--- src/rtl/fft_out_reader.sv ---
// fft_out_reader
//   Pulls one transformed frame at a time out of the fft64 frame buffer.
//   It packs the bins into 128-bit words and buffers those words in a small
//   FIFO that feeds a ready/valid writer.
//
//   Optional feature (macro FFT_RD_MAG_EN): each bin is reduced to the
//   unsigned 16-bit value |xr|+|xi|, and eight bins are packed per word.
//   When the macro is undefined, each bin is packed as {re16, im16} and four
//   bins go into each word.
//
// Parameters
//   FRAME_LEN : complex bins per frame (power of two, 8..256)
//   DEPTH     : output FIFO depth in 128-bit words (>= 2)
//
// Ports
//   CLK          in   clock, rising edge
//   RST          in   asynchronous active-low reset
//   full         in   fft64 holds a complete frame (looked at only in IDLE)
//   valid_o      in   fft64 sample on xr/xi is valid (one cycle after rd_en)
//   xr, xi       in   signed 11-bit real / imaginary parts of the bin
//   rd_en        out  request one bin from fft64
//   writer_data  out  FIFO head word (zero while the FIFO is empty)
//   writer_valid out  FIFO non-empty
//   writer_ready in   downstream accepts the head word
//   frame_done   out  pulse when the last word of a frame is pushed
//   err          out  sticky protocol error
//   state        out  FSM state code (IDLE=0, READ=1, DRAIN=2)
module fft_out_reader #(
  parameter int FRAME_LEN = 64,
  parameter int DEPTH     = 4
) (
  input  logic         CLK,
  input  logic         RST,
  input  logic         full,
  input  logic         valid_o,
  input  logic [10:0]  xr,
  input  logic [10:0]  xi,
  output logic         rd_en,
  output logic [127:0] writer_data,
  output logic         writer_valid,
  input  logic         writer_ready,
  output logic         frame_done,
  output logic         err,
  output logic [1:0]   state
);

`ifdef FFT_RD_MAG_EN
  localparam int BPW = 8;
`else
  localparam int BPW = 4;
`endif
  localparam int LW    = 128 / BPW;
  localparam int LANEW = $clog2(BPW);
  localparam int CW    = $clog2(FRAME_LEN + 1);
  localparam int PW    = $clog2(DEPTH);
  localparam int OW    = $clog2(DEPTH + 1);

  typedef enum logic [1:0] {
    S_IDLE  = 2'd0,
    S_READ  = 2'd1,
    S_DRAIN = 2'd2
  } state_t;

  state_t            state_q, state_d;
  logic [CW-1:0]     req_cnt_q, req_cnt_d;
  logic              pend_q;
  logic [LANEW-1:0]  lane_q, lane_d;
  logic [127:0]      word_q, word_d;
  logic [PW-1:0]     wr_ptr_q, wr_ptr_d, rd_ptr_q, rd_ptr_d;
  logic [OW-1:0]     occ_q, occ_d;
  logic              err_q, err_d;
  logic [127:0]      mem_q [DEPTH];

  logic [LW-1:0]     bin_val;
  logic [127:0]      word_fill;
  logic              accept, spurious, push, push_ok, pop, fifo_full;

`ifdef FFT_RD_MAG_EN
  logic [11:0] abs_r, abs_i;
  always_comb begin
    // Negating the 12-bit sign-extended value also covers -1024.
    abs_r   = xr[10] ? (12'd0 - {1'b1, xr}) : {1'b0, xr};
    abs_i   = xi[10] ? (12'd0 - {1'b1, xi}) : {1'b0, xi};
    bin_val = {4'd0, abs_r} + {4'd0, abs_i};
  end
`else
  assign bin_val = {{5{xr[10]}}, xr, {5{xi[10]}}, xi};
`endif

  // A sample counts only if it answers a request made in the previous cycle.
  assign accept   = valid_o & pend_q;
  assign spurious = valid_o & ~pend_q;
  assign push     = accept & (lane_q == LANEW'(BPW - 1));

  // The partial word with the incoming bin merged into its lane. This is
  // the value pushed when the word completes in the same cycle.
  for (genvar gi = 0; gi < BPW; gi++) begin : g_lane
    assign word_fill[gi*LW +: LW] = (lane_q == LANEW'(gi)) ? bin_val
                                                          : word_q[gi*LW +: LW];
  end

  assign writer_valid = (occ_q != '0);
  assign writer_data  = writer_valid ? mem_q[rd_ptr_q] : '0;
  assign pop          = writer_valid & writer_ready;
  assign fifo_full    = (occ_q == OW'(DEPTH));
  // A simultaneous pop frees the slot being written, so a push is still legal.
  assign push_ok      = push & (~fifo_full | pop);
  assign err          = err_q;
  assign state        = state_q;

  always_comb begin
    state_d    = state_q;
    req_cnt_d  = req_cnt_q;
    rd_en      = 1'b0;
    frame_done = 1'b0;
    lane_d     = lane_q;
    word_d     = word_q;
    wr_ptr_d   = wr_ptr_q;
    rd_ptr_d   = rd_ptr_q;
    occ_d      = occ_q;
    err_d      = err_q | spurious | (push & fifo_full & ~pop);

    case (state_q)
      S_IDLE: begin
        req_cnt_d = '0;
        if (full) state_d = S_READ;
      end
      S_READ: begin
        // One slot is held back for the word that may complete while a
        // request is still in flight.
        if ((occ_q < OW'(DEPTH - 1)) && (req_cnt_q < CW'(FRAME_LEN))) begin
          rd_en     = 1'b1;
          req_cnt_d = req_cnt_q + CW'(1);
          if (req_cnt_q == CW'(FRAME_LEN - 1)) state_d = S_DRAIN;
        end
      end
      S_DRAIN: begin
        // The only sample arriving here is the frame's last bin, so any
        // push in DRAIN is the final word.
        if (push) begin
          frame_done = 1'b1;
          state_d    = S_IDLE;
        end
      end
      default: state_d = S_IDLE;
    endcase

    if (accept) begin
      lane_d = lane_q + LANEW'(1);
      word_d = push ? '0 : word_fill;
    end

    if (push_ok) wr_ptr_d = (wr_ptr_q == PW'(DEPTH - 1)) ? '0 : wr_ptr_q + PW'(1);
    if (pop)     rd_ptr_d = (rd_ptr_q == PW'(DEPTH - 1)) ? '0 : rd_ptr_q + PW'(1);
    case ({push_ok, pop})
      2'b10:   occ_d = occ_q + OW'(1);
      2'b01:   occ_d = occ_q - OW'(1);
      default: occ_d = occ_q;
    endcase
  end

  always_ff @(posedge CLK or negedge RST) begin
    if (!RST) begin
      state_q   <= S_IDLE;
      req_cnt_q <= '0;
      pend_q    <= 1'b0;
      lane_q    <= '0;
      word_q    <= '0;
      wr_ptr_q  <= '0;
      rd_ptr_q  <= '0;
      occ_q     <= '0;
      err_q     <= 1'b0;
    end else begin
      state_q   <= state_d;
      req_cnt_q <= req_cnt_d;
      pend_q    <= rd_en;
      lane_q    <= lane_d;
      word_q    <= word_d;
      wr_ptr_q  <= wr_ptr_d;
      rd_ptr_q  <= rd_ptr_d;
      occ_q     <= occ_d;
      err_q     <= err_d;
    end
  end

  // Storage needs no reset: occupancy alone decides what is visible.
  always_ff @(posedge CLK) begin
    if (push_ok) mem_q[wr_ptr_q] <= word_fill;
  end

endmodule

--- config.mk ---
export PLATFORM = asap7
export DESIGN_NAME = fft_out_reader
export DESIGN_NICKNAME = d
export VERILOG_FILES = /design/src/rtl/fft_out_reader.sv
export SDC_FILE = /design/constraint.sdc
export NUM_CORES = 1
export LEC_CHECK = 0
export ABC_AREA = 1
export BUFFER_PORTS_ARGS = -buffer_cell BUFx2_ASAP7_75t_R
export CAP_MARGIN = 0
export CORE_AREA = 1 1 27 27.2
export CORNER = WC
export CTS_BUF_LIST = BUFx8_ASAP7_75t_R
export DETAILED_ROUTE_END_ITERATION = 10
export DIE_AREA = 0 0 28 28.2
export PLACE_DENSITY = 0.83
export SETUP_SLACK_MARGIN = 10.0
export SLEW_MARGIN = 10
export SYNTH_ARGS = -nofsm -noshare
export SYNTH_HDL_FRONTEND = slang
export SYNTH_SLANG_ARGS = --single-unit
--- constraint.sdc ---
# times in ps, capacitances in fF
create_clock -name CLK -period 530 [get_ports CLK]
set_clock_uncertainty 15 [all_clocks]
set_input_delay 159 -clock CLK [delete_from_list [all_inputs] [get_ports CLK]]
set_output_delay 159 -clock CLK [all_outputs]
set_load 1 [all_outputs]
### Yosys cells after proc, flatten, opt, wreduce, memory -nomap -nowiden

Memories as Yosys holds them, arrays and structs flattened.
Index checks and enable logic that the tools add are counted.

| cells by class | value |
|---|---|
| add/sub/neg operators | 6 |
| order comparisons | 2 |
| equality and inequality tests | 15 |
| muxes and demuxes | 22 |
| bitwise gates (word level) | 13 |
| reductions and logical operators | 8 |

Operators by type and width:

| kind | count |
|---|---|
| $mux 128 | 2 |
| $mux 32 | 4 |
| $pmux 7 s2 | 1 |
| $eq 2x2->1 const B | 6 |
| $mux 2 | 6 |
| $ne 2x2->1 const B | 4 |
| $add 7x1->7 const B | 1 |
| $and 1x1->1 | 7 |
| $eq 7x6->1 const B | 1 |
| $lt 7x7->1 const B | 1 |
| $mux 7 | 1 |
| $add 2x1->2 const B | 3 |
| $eq 2x1->1 const B | 3 |
| $mux 1 | 6 |
| $pmux 2 s3 | 1 |
| $pmux 3 s2 | 1 |
| $logic_not 2->1 | 2 |
| $reduce_and 4->1 | 1 |
| $reduce_bool 2->1 | 2 |
| $add 3x1->3 const B | 1 |
| $eq 3x3->1 const B | 1 |
| $lt 3x2->1 const B | 1 |
| $not 1->1 | 3 |
| $or 1x1->1 | 3 |
| other kinds (4) | 4 |

| storage, ports and cells | value |
|---|---|
| flip-flop bits (word level) | 148 |
| memory bits (writable) | 512 |
| bits of input ports | 27 |
| output and inout bits | 134 |
| logic and storage cells | 76 |
| memories kept | 1 |

Memory list:

| name | words | bits a word | read ports | clocked after memory_dff | write ports | RTL line | source |
|---|---|---|---|---|---|---|---|
| mem_q | 4 | 128 | 1 | 0 | 1 | 72 | `logic [127:0] mem_q [DEPTH];` |

### Logic depth before layout (Yosys ltp)

Gate-level depths: netlist of the first run.

| logic depth | value |
|---|---|
| word-level depth | 6 |
| depth in mapped cells | 11 |
| gate-level depth less buffers | 8 |

### Least setup slack after synthesis of the first run

No wires, ideal clock.

| timing | value |
|---|---|
| path kind | reg-to-output |
| from | register occ_q[2] |
| to | output port writer_data[118] |
| data arrival time | 341.3 ps |
| data required time | 356.0 ps |
| setup slack | 14.7 ps |
| cell stages (with the launch flop) | 6 |
| buffers on the path | 2 |
| path through | DFFASRHQNx1 > INVx1 > NOR2x1 > BUFx2 > BUFx2 > AOI21x1 |

| between the ends | value |
|---|---|
| word-level cells in the longest chain between the ends | 2 |

RTL lines:

| what | RTL line | source |
|---|---|---|
| start: declaration | 70 | `logic [OW-1:0] occ_q, occ_d;` |
| start signal: assignment | 171 | `occ_q <= '0;` |
| start signal: assignment | 181 | `occ_q <= occ_d;` |
| $reduce_bool 3->1 | 102 | `assign writer_valid = (occ_q != '0);` |
| $mux 128 | 103 | `assign writer_data = writer_valid ? mem_q[rd_ptr_q] : '0;` |
| end: declaration | 39 | `output logic [127:0] writer_data,` |

Every way passes these cells.

### Final worst setup path of the first run

| timing | value |
|---|---|
| from | register rd_ptr_q[1] |
| to | output port writer_data[67] |

| between the ends | value |
|---|---|
| word-level cells in the longest chain between the ends | 2 |

RTL lines:

| what | RTL line | source |
|---|---|---|
| start: declaration | 69 | `logic [PW-1:0] wr_ptr_q, wr_ptr_d, rd_ptr_q, rd_ptr_d;` |
| start signal: assignment | 180 | `rd_ptr_q <= rd_ptr_d;` |
| $mem_v2 4x128 | -- |  |
| $mux 128 | 103 |  |

Every way passes these cells.

==> results of run 1 <==
-- layout make-up --
cell class,count,area [um2]
Sequential cell,650,202
Fill cell,3090,199
Multi-Input combinational cell,2035,192
Timing Repair Buffer,367,41.6
Clock buffer,99,17.3
Tap cell,241,7.03
Inverter,151,6.90
Tie cell,138,6.04
Clock inverter,39,1.95
Timing Repair inverter,3,0.262
-- placed cells by master (no fill, tap or decap), types with 4 or more instances in the layout --
master / synthesis / final
AND2x2_ASAP7_75t_R: 27 / 27
TIEHIx1_ASAP7_75t_R: 1 / 138
INVx1_ASAP7_75t_R: 146 / 170
OAI21x1_ASAP7_75t_R: 132 / 132
NOR2x2_ASAP7_75t_R: 5 / 5
BUFx5_ASAP7_75t_R: 0 / 5
AND3x1_ASAP7_75t_R: 6 / 6
BUFx2_ASAP7_75t_R: 221 / 125
DFFHQNx1_ASAP7_75t_R: 512 / 512
BUFx12f_ASAP7_75t_R: 3 / 27
BUFx6f_ASAP7_75t_R: 3 / 81
OR3x1_ASAP7_75t_R: 10 / 10
NAND2x1_ASAP7_75t_R: 19 / 19
INVx2_ASAP7_75t_R: 3 / 13
BUFx8_ASAP7_75t_R: 0 / 101
DFFASRHQNx1_ASAP7_75t_R: 138 / 138
XOR2x2_ASAP7_75t_R: 5 / 5
AOI21x1_ASAP7_75t_R: 136 / 136
NOR2x1_ASAP7_75t_R: 486 / 486
AO21x2_ASAP7_75t_R: 4 / 4
BUFx4f_ASAP7_75t_R: 8 / 8
NAND2x2_ASAP7_75t_R: 4 / 4
BUFx16f_ASAP7_75t_R: 0 / 4
AO21x1_ASAP7_75t_R: 1091 / 1091
INVx4_ASAP7_75t_R: 1 / 5
AO22x1_ASAP7_75t_R: 97 / 97
BUFx3_ASAP7_75t_R: 30 / 110
-- flip-flops by register name, summed over array words and instances (netlist names) --
signal,flops
mem_q,512
occ_q,3
err,1
lane_q,2
wr_ptr_q,2
word_q,118
req_cnt_q,7
rd_ptr_q,2
pend_q,1
state,2
-- per-layer routing --
layer	wire length, um	vias up	track usage
M7	0	-	0
M6	2	0	0
M5	243	2	0.0275
M4	1430	259	0.0342
M3	4990	2504	0.303
M2	3220	16300	0.337
M1	-	11000	-
-- synthesized netlist by cell type, drive strengths merged --
master	count
AO21	1095
DFFHQN	512
NOR2	491
BUF	265
INV	151
DFFASRHQN	138
AOI21	136
OAI21	132
AO22	97
AND2	28
NAND2	23
OR3	10
AND3	6
XOR2	5
NAND3	3
OAI22	3
OA21	2
XNOR2	2
AO221	1
AOI22	1
TIEHI	1
-- report_power, final --
| part | switching, mW | internal, mW | total (mW) |
|---|---|---|---|
| sequential | 0.295 | 1.97 | 2.27 |
| clock | 0.402 | 0.505 | 0.907 |
| combinational | 1.50 | 1.53 | 3.04 |
| total | 2.20 | 4.01 | 6.21 |
-- cells by family after synthesis --
logic type	share of synthesized area
xor gates and xnor gates	0.00267
and+or+nand+nor	0.118
buffers and inverters	0.0656
AOI/OAI and AO/OA	0.334
DFF	0.479
other	0.000104
-- worst reg2reg max path, stage by stage, from the launching register on --
cell,delay (ps)
DFFASRHQNx1_ASAP7_75t_R,103
NAND2x2_ASAP7_75t_R,22
BUFx2_ASAP7_75t_R,40
INVx2_ASAP7_75t_R,26
NAND2x2_ASAP7_75t_R,23
NAND2x2_ASAP7_75t_R,49
NOR2x2_ASAP7_75t_R,59
BUFx6f_ASAP7_75t_R,54
BUFx6f_ASAP7_75t_R,55
NOR2x1_ASAP7_75t_R,26
AO21x1_ASAP7_75t_R,27
-- worst paths after layout --
| path | startpoint | end |
|---|---|---|
| worst max-delay path | rd_ptr_q[1] | writer_data[67] |
| worst min-delay path | RST | req_cnt_q[1] |
| worst max register to register | occ_q[1] | mem_q[2][33] |
| worst min register to register | mem_q[1][106] | mem_q[1][106] |
| max in group asynchronous | RST | word_q[38] |
| min in group CLK | valid_o | err |
-- stage by stage --
step / worst slack, ps / power, mW / std cells / setup TNS [ps] / hold WS, ps
final: -136 / 6.21 / 3723 / -16409 / 15.7
after global routing: -157 / 6.40 / 3723 / -19073 / 6.79
after CTS: -128 / 6.11 / 3702 / -15418 / 11.9
after detailed placement: -36.9 / 5.06 / 3547 / -9999 / 62.2
after global placement: -28.5 / 5.00 / 3547 / -8233 / 61.1
after floorplan: 14.7 / 4.45 / 3239 / 0 / 58.2
-- repair_timing --
| item | in CTS | in global routing |
|---|---|---|
| gates cloned | 11 | 15 |
| resized for setup | 153 | 60 |
| pin swaps | 6 | 31 |
| endpoints found under the setup margin | 177 | 361 |
| endpoints found under the hold margin | 0 | 0 |
| setup buffers | 6 | 6 |
==> flow_summary.ini, run 1 <==
[route]
number_of_drc_violations_after_detailed_routing = 0
routed_wire_length_mm = 9.88
detail_route.vias_per_cell = 8.09
routedWlPerCell_um = 2.65
vias = 30100
final_antenna_net_count = 0
first_pass_iters = 4
drt_first_iter_violations = 762

[clock_network]
tritoncts_num_sinks = 650
clockBufferDepth = 3
cts-buffers-inserted = 77
clock_root_buffer = BUFx8_ASAP7_75t_R
cts_tree = built
ctsHtreeMaxLevel = 3
hold_buf_cts = 0
worst_setup_hold_path_clk_slew_ps = 23
clock_latency_reported_for_the_late_side_of_the_worst_skew_pair_ps = 131

[synth]
synth_area_um2 = 421
ys_seq_area_frac = 0.479
ys_top_cells_by_area = DFFHQNx1_ASAP7_75t_R 35%, AO21x1_ASAP7_75t_R 23%, DFFASRHQNx1_ASAP7_75t_R 12%, NOR2x1_ASAP7_75t_R 10%, BUFx2_ASAP7_75t_R 3.8%
netlist.top_cell.by_area = DFFHQNx1_ASAP7_75t_R
synth.ff_latch_count = 650
syn_inst = 3102
post_synth.cell_area_avg_um2 = 0.136
ys_warn_count = 1
ys_types = 32
synthDominantCellAreaShare = 0.355

[worst_hold_path]
min-delay-path-class = input port to async pin

[cells_and_area]
final_nets = 3450
syn2layout_area_growth_pct = 12.7
finalInstanceArea_um2 = 474
num_antenna_cells = 0
post_route_cells_drive_above_1_share = 0.155
final_core_utilization = 0.705

[grt]
grt_remaining_overflow = 0
grt.total_usage = 0.144
grt_pass1_wl_mm = 14.8
first_global_vias = 27400
pin_count_of_the_biggest_net_entering_global_routing = 74

[critical_path]
cpMaxStageDelayCell = DFFASRHQNx1_ASAP7_75t_R
path_cells = BUFx3 -> BUFx12f -> BUFx12f -> AO21x1 -> AO21x1 -> AOI21x1 -> BUFx3
worstPathMaxFanout = 21
arrival_ps = 492
nature_of_the_critical_path_endpoint = primary output
critical_path.startpoint_type = flip-flop
timing.critical_path.buf_inv = 4
timing.reg2reg.worst_path_depth = 10
number_of_cells_on_the_critical_path = 7
max_stage_delay_ps = 99
r2r_setup_slack_ps = 7
worst-setup-path-type = flip-flop to primary output
cp.required_ps = 356
crit_family = buffers and inverters

[timing]
final-max-slew-violation-count = 0
unrepaired_setup_endpoints_after_global_routing = yes
post-route-worst-setup-slack_ps = -136
final_min_period_over_clock_period = 1.26
finalWorstPathRequiredPeriod_ps = 666
timing.fmax_mhz = 1500
hold_violations = 0
worst_pin_slew_ps = 196
final-setup-viol-count = 131
slew_headroom = 0.387

[power]
p_leak_nw = 5320
power.density_cell_area_nw_per_um2 = 13100
max_rail_drop_vdd_v = 0.00493

[placed_design]
port_buffers = 160
placed_area_um2 = 444
dp_hpwl_mm = 6.35
finalWeightedCongestion = 0.582

[run_status]
violations = setup timing
run_status = complete, but fails checks

[floorplan]
initial_core_util = 0.625
fp.dieH_um = 28.2
io-pin-count = 161
dieWidth_um = 28
die_area_um2 = 790
coreArea_um2 = 673
rows = 96

[run]
max-cap-violations = 0
Power figures use the tool's default switching activity.
==> run 2, diff against run 1 <==
- CORE_AREA: 1 1 27 27.2 -> 1 1 31.7 31.9
- DIE_AREA: 0 0 28 28.2 -> 0 0 32.7 32.9
- PLACE_DENSITY: 0.83 -> unset
==> flow_summary.ini, run 2 (synthesized netlist as in run 1, its figures left out) <==
[floorplan]
rows = 114
coreArea_um2 = 944
dieWidth_um = 32.7
fp.dieH_um = 32.9
die_area_um2 = 1080
initial_core_util = 0.446
io-pin-count = 161

[timing]
unrepaired_setup_endpoints_after_global_routing = yes
slew_headroom = 0.201
worst_pin_slew_ps = 256
final-max-slew-violation-count = 0
finalWorstPathRequiredPeriod_ps = 669
final_min_period_over_clock_period = 1.26
final-setup-viol-count = 155
hold_violations = 0
post-route-worst-setup-slack_ps = -139
timing.fmax_mhz = 1490

[clock_network]
clockBufferDepth = 3
clock_latency_reported_for_the_late_side_of_the_worst_skew_pair_ps = 134
cts_tree = built
tritoncts_num_sinks = 650
worst_setup_hold_path_clk_slew_ps = 22
ctsHtreeMaxLevel = 3
hold_buf_cts = 0
cts-buffers-inserted = 83
clock_root_buffer = BUFx8_ASAP7_75t_R

[cells_and_area]
final_cells = 3861
final_core_utilization = 0.519
final_nets = 3533
syn2layout_area_growth_pct = 16.4
largest_reg_flops = 512
layout_commonest_cell = AO21x1_ASAP7_75t_R
ff_latch_area_um2 = 202
filler_cell_count = 4699
top_regs = mem_q (512), word_q (118), req_cnt_q (7)
multiInputGateArea_um2 = 192
num_antenna_cells = 0
largest-register = mem_q
mostFrequentLayoutCells = 1091 x AO21x1_ASAP7_75t_R, 512 x DFFHQNx1_ASAP7_75t_R, 482 x NOR2x1_ASAP7_75t_R, 174 x INVx1_ASAP7_75t_R, 148 x BUFx3_ASAP7_75t_R
post_route_cells_drive_above_1_share = 0.178

[run_status]
run_status = complete, but fails checks
violations = setup timing

[power]
clock_power_share = 0.149
power.density_cell_area_nw_per_um2 = 12900
comb_power_share = 0.495
seqPwrFrac = 0.356
power.internal_mw = 4.11
power_switching_mw = 2.22
max_rail_drop_vdd_v = 0.00402
p_leak_nw = 5790
switching_share_of_power = 0.350

[critical_path]
nature_of_the_critical_path_endpoint = primary output
r2r_setup_slack_ps = -6
timing.reg2reg.worst_path_depth = 12
worst-setup-path-type = flip-flop to primary output
reg2reg_to = mem_q[3][74]
cp.required_ps = 356
critical_path.startpoint_type = flip-flop
arrival_ps = 495
r2r-start = occ_q[1]
worstPathMaxFanout = 8

[route]
vias = 30000
detail_route.vias_per_cell = 7.77
drt_first_iter_violations = 540
final_antenna_net_count = 0
first_pass_iters = 4
routedWlPerCell_um = 2.73
routed_wire_length_mm = 10.5
number_of_drc_violations_after_detailed_routing = 0

[grt]
grt_remaining_overflow = 0
pin_count_of_the_biggest_net_entering_global_routing = 74
first_global_vias = 27000
grt.total_usage = 0.112
grt_pass1_wl_mm = 15.3

[worst_hold_path]
min-delay-path-class = input port to async pin

[placed_design]
finalWeightedCongestion = 0.570
dp_hpwl_mm = 6.79
port_buffers = 160
post-place-cells = 3619

[run]
max-cap-violations = 0
## run 2: metal layers
metal / vias to the layer above / wire (um) / GRT usage
M7: - / 0 / 0
M6: 0 / 0 / 0
M5: 0 / 252 / 0.0211
M4: 218 / 944 / 0.0223
M3: 1714 / 5250 / 0.233
M2: 16800 / 4100 / 0.269
M1: 11200 / - / -
## run 2: cell type report
type                    count  area share
flip-flops and latches    650       0.411
multi-input cells        2035       0.392
repair buffers            447       0.111
clock buffers             102      0.0364
well taps                 286      0.0170
inverters                 151      0.0145
tie cells                 138      0.0123
clock inverters            52     0.00547
## run 2: worst max-delay path, cell delays in order, from the launching register on
cell	delay, ps
DFFASRHQNx1_ASAP7_75t_R	89
BUFx6f_ASAP7_75t_R	42
INVx8_ASAP7_75t_R	20
BUFx12f_ASAP7_75t_R	36
BUFx12f_ASAP7_75t_R	33
AO21x1_ASAP7_75t_R	33
AO21x1_ASAP7_75t_R	36
AOI21x1_ASAP7_75t_R	24
BUFx3_ASAP7_75t_R	35
## run 2: worst max-delay path by stage
stage	from	to	slack, ps
after detailed placement	rd_ptr_q[0]	writer_data[110]	-26
after CTS	rd_ptr_q[0]	writer_data[23]	-139
after floorplan	occ_q[2]	writer_data[118]	15
after global placement	rd_ptr_q[0]	writer_data[110]	-20
final	rd_ptr_q[0]	writer_data[76]	-139
after global routing	rd_ptr_q[1]	writer_data[70]	-160
## run 2: timing repair
action,CTS,global route
endpoints found under the hold margin,0,0
setup buffers,27,33
setup endpoints to repair,131,515
gates resized for setup,202,159
cloned,13,19
pin swaps,41,17
## run 2: per-stage QoR
stage	hold slack [ps]	instance area, um2	total power, mW	setup TNS (ps)	worst slack, ps
after floorplan	58.2	427	4.45	0	14.7
after global placement	60.9	448	5.08	-2123	-20.1
after detailed placement	61.5	448	5.12	-2838	-26.5
after CTS	21.6	479	6.28	-16999	-139
after global routing	10.8	490	6.56	-20570	-160
final	23.6	490	6.33	-16716	-139
## run 2: power by group through the flow
stage	Sequential (mW)	Clock (mW)	Combinational (mW)
floorplan	2.26	0	2.19
global placement	2.28	0	2.80
detailed placement	2.29	0	2.83
CTS	2.25	0.949	3.08
global route	2.28	0.989	3.29
finish	2.26	0.941	3.14
==> run 3, diff against run 2 <==
- CORE_AREA: 1 1 31.7 31.9 -> 1 1 26.1 38.8
- DIE_AREA: 0 0 32.7 32.9 -> 0 0 27.1 39.8
==> flow_summary.ini, run 3 (synthesized netlist as in run 1, its figures left out) <==
[critical_path]
reg2reg_to = mem_q[1][43]
nature_of_the_critical_path_endpoint = primary output
r2r_setup_slack_ps = 6
worstPathMaxFanout = 29
r2r-start = occ_q[0]
arrival_ps = 501
cp.required_ps = 356
cp-startpoint = rd_ptr_q[0]
worst-setup-path-type = flip-flop to primary output
critical_path.startpoint_type = flip-flop
worstSetupEndpoint = writer_data[1]
timing.reg2reg.worst_path_depth = 12

[power]
p_leak_nw = 5790
seqPwrFrac = 0.354
p_total_mw = 6.37
switching_share_of_power = 0.351
power.internal_mw = 4.13
comb_power_share = 0.507
power.density_cell_area_nw_per_um2 = 13000
max_rail_drop_vdd_v = 0.00386
clock_power_share = 0.138
power_switching_mw = 2.24

[timing]
hold_violations = 0
worst_pin_slew_ps = 250
timing.fmax_mhz = 1480
slew_headroom = 0.220
final.setup.tns_ps = -17202
final-setup-viol-count = 131
unrepaired_setup_endpoints_after_global_routing = yes
post-route-worst-setup-slack_ps = -145
final-max-slew-violation-count = 0
final_min_period_over_clock_period = 1.27
finalWorstPathRequiredPeriod_ps = 675

[placed_design]
placed_area_um2 = 448
dp_hpwl_mm = 6.84
post-place-cells = 3610
port_buffers = 160
finalWeightedCongestion = 0.572

[clock_network]
clock_root_buffer = BUFx8_ASAP7_75t_R
tritoncts_num_sinks = 650
worst_setup_hold_path_clk_slew_ps = 23
ctsHtreeMaxLevel = 3
clockBufferDepth = 3
cts-buffers-inserted = 77
hold_buf_cts = 0
cts_tree = built
clock_latency_reported_for_the_late_side_of_the_worst_skew_pair_ps = 134

[floorplan]
coreArea_um2 = 940
io-pin-count = 161
initial_core_util = 0.448
dieWidth_um = 27.1
rows = 139
fp.dieH_um = 39.8
die_area_um2 = 1080

[route]
detail_route.vias_per_cell = 7.77
vias = 30000
detailroute.wirelength.m3_mm = 5.77
wl_m4_um = 890
final_antenna_net_count = 0
routedWlPerCell_um = 2.83
drt_first_iter_violations = 727
first_pass_iters = 4
routed_wire_length_mm = 10.9
wirelength_m2_mm = 3.95
number_of_drc_violations_after_detailed_routing = 0

[cells_and_area]
ff_latch_area_um2 = 202
layout_commonest_cell = AO21x1_ASAP7_75t_R
top_regs = mem_q (512), word_q (118), req_cnt_q (7)
mostFrequentLayoutCells = 1091 x AO21x1_ASAP7_75t_R, 512 x DFFHQNx1_ASAP7_75t_R, 482 x NOR2x1_ASAP7_75t_R, 181 x INVx1_ASAP7_75t_R, 168 x BUFx3_ASAP7_75t_R
num_antenna_cells = 0
syn2layout_area_growth_pct = 16.6
largest_reg_flops = 512
finalInstanceArea_um2 = 491
filler_cell_count = 4742
final_nets = 3547
post_route_cells_drive_above_1_share = 0.177
multiInputGateArea_um2 = 192
final_cells = 3858
largest-register = mem_q

[grt]
pin_count_of_the_biggest_net_entering_global_routing = 99
grt.total_usage = 0.117
grt_remaining_overflow = 0
first_global_vias = 27500
grt_pass1_wl_mm = 15.9

[run]
max-cap-violations = 0

[worst_hold_path]
min-delay-path-class = input port to async pin

[run_status]
run_status = complete, but fails checks
violations = setup timing
## run 3: layout make-up
type,count,share of cell area
clock buffers,94,0.0335
clock inverters,45,0.00413
inverters,151,0.0143
multi-input cells,2035,0.391
flip-flops and latches,650,0.411
well taps,278,0.0165
tie cells,138,0.0123
repair buffers,465,0.117
repair inverters,2,0.000356
## run 3: worst min-delay path by stage
| stage | from | slack, ps | cells after the start | end |
|---|---|---|---|---|
| floorplan | mem_q[3][106] | 58 | 1 | mem_q[3][106] |
| global placement | mem_q[3][107] | 61 | 1 | mem_q[3][107] |
| detailed placement | mem_q[3][108] | 62 | 1 | mem_q[3][108] |
| CTS | RST | 10 | 1 | req_cnt_q[6] |
| global route | RST | 7 | 1 | req_cnt_q[4] |
| finish | RST | 19 | 1 | req_cnt_q[4] |
## run 3: repair_timing
item / CTS / global route
setup endpoints to repair: 153 / 510
cloned: 26 / 21
pin swaps: 22 / 12
setup buffers: 32 / 33
gates resized for setup: 258 / 119
## run 3: power groups by stage
stage                     registers (mW)  logic [mW]  clock network, mW
after floorplan                     2.26        2.19                  0
after global placement              2.29        2.81                  0
after detailed placement            2.29        2.83                  0
after CTS                           2.26        3.16              0.886
after global routing                2.29        3.39              0.926
final                               2.26        3.23              0.881
## run 3: metal layers
metal / up-vias / share of wire / global-route usage
M1: 11200 / - / -
M2: 16900 / 0.36 / 0.254
M3: 1620 / 0.53 / 0.260
M4: 248 / 0.081 / 0.0240
M5: 4 / 0.027 / 0.0287
M6: 4 / 0 / 0
M7: - / 0.0016 / 0.000877
## run 3: worst max-delay path, stage by stage, from the launching register on
cell and delay [ps]:
DFFASRHQNx1_ASAP7_75t_R 99, BUFx2_ASAP7_75t_R 40, BUFx3_ASAP7_75t_R 32, BUFx16f_ASAP7_75t_R 36, AO21x1_ASAP7_75t_R 38, AO21x1_ASAP7_75t_R 38
AOI21x1_ASAP7_75t_R 37, BUFx3_ASAP7_75t_R 40
## run 3: through the flow
step	setup slack, ps	hold slack (ps)	utilization
after global placement	-23.5	60.7	0.477
after floorplan	14.7	58.2	-
after CTS	-157	9.84	0.512
after detailed placement	-27.8	62.0	0.477
after global routing	-165	7.12	0.522
final	-145	19.5	0.522
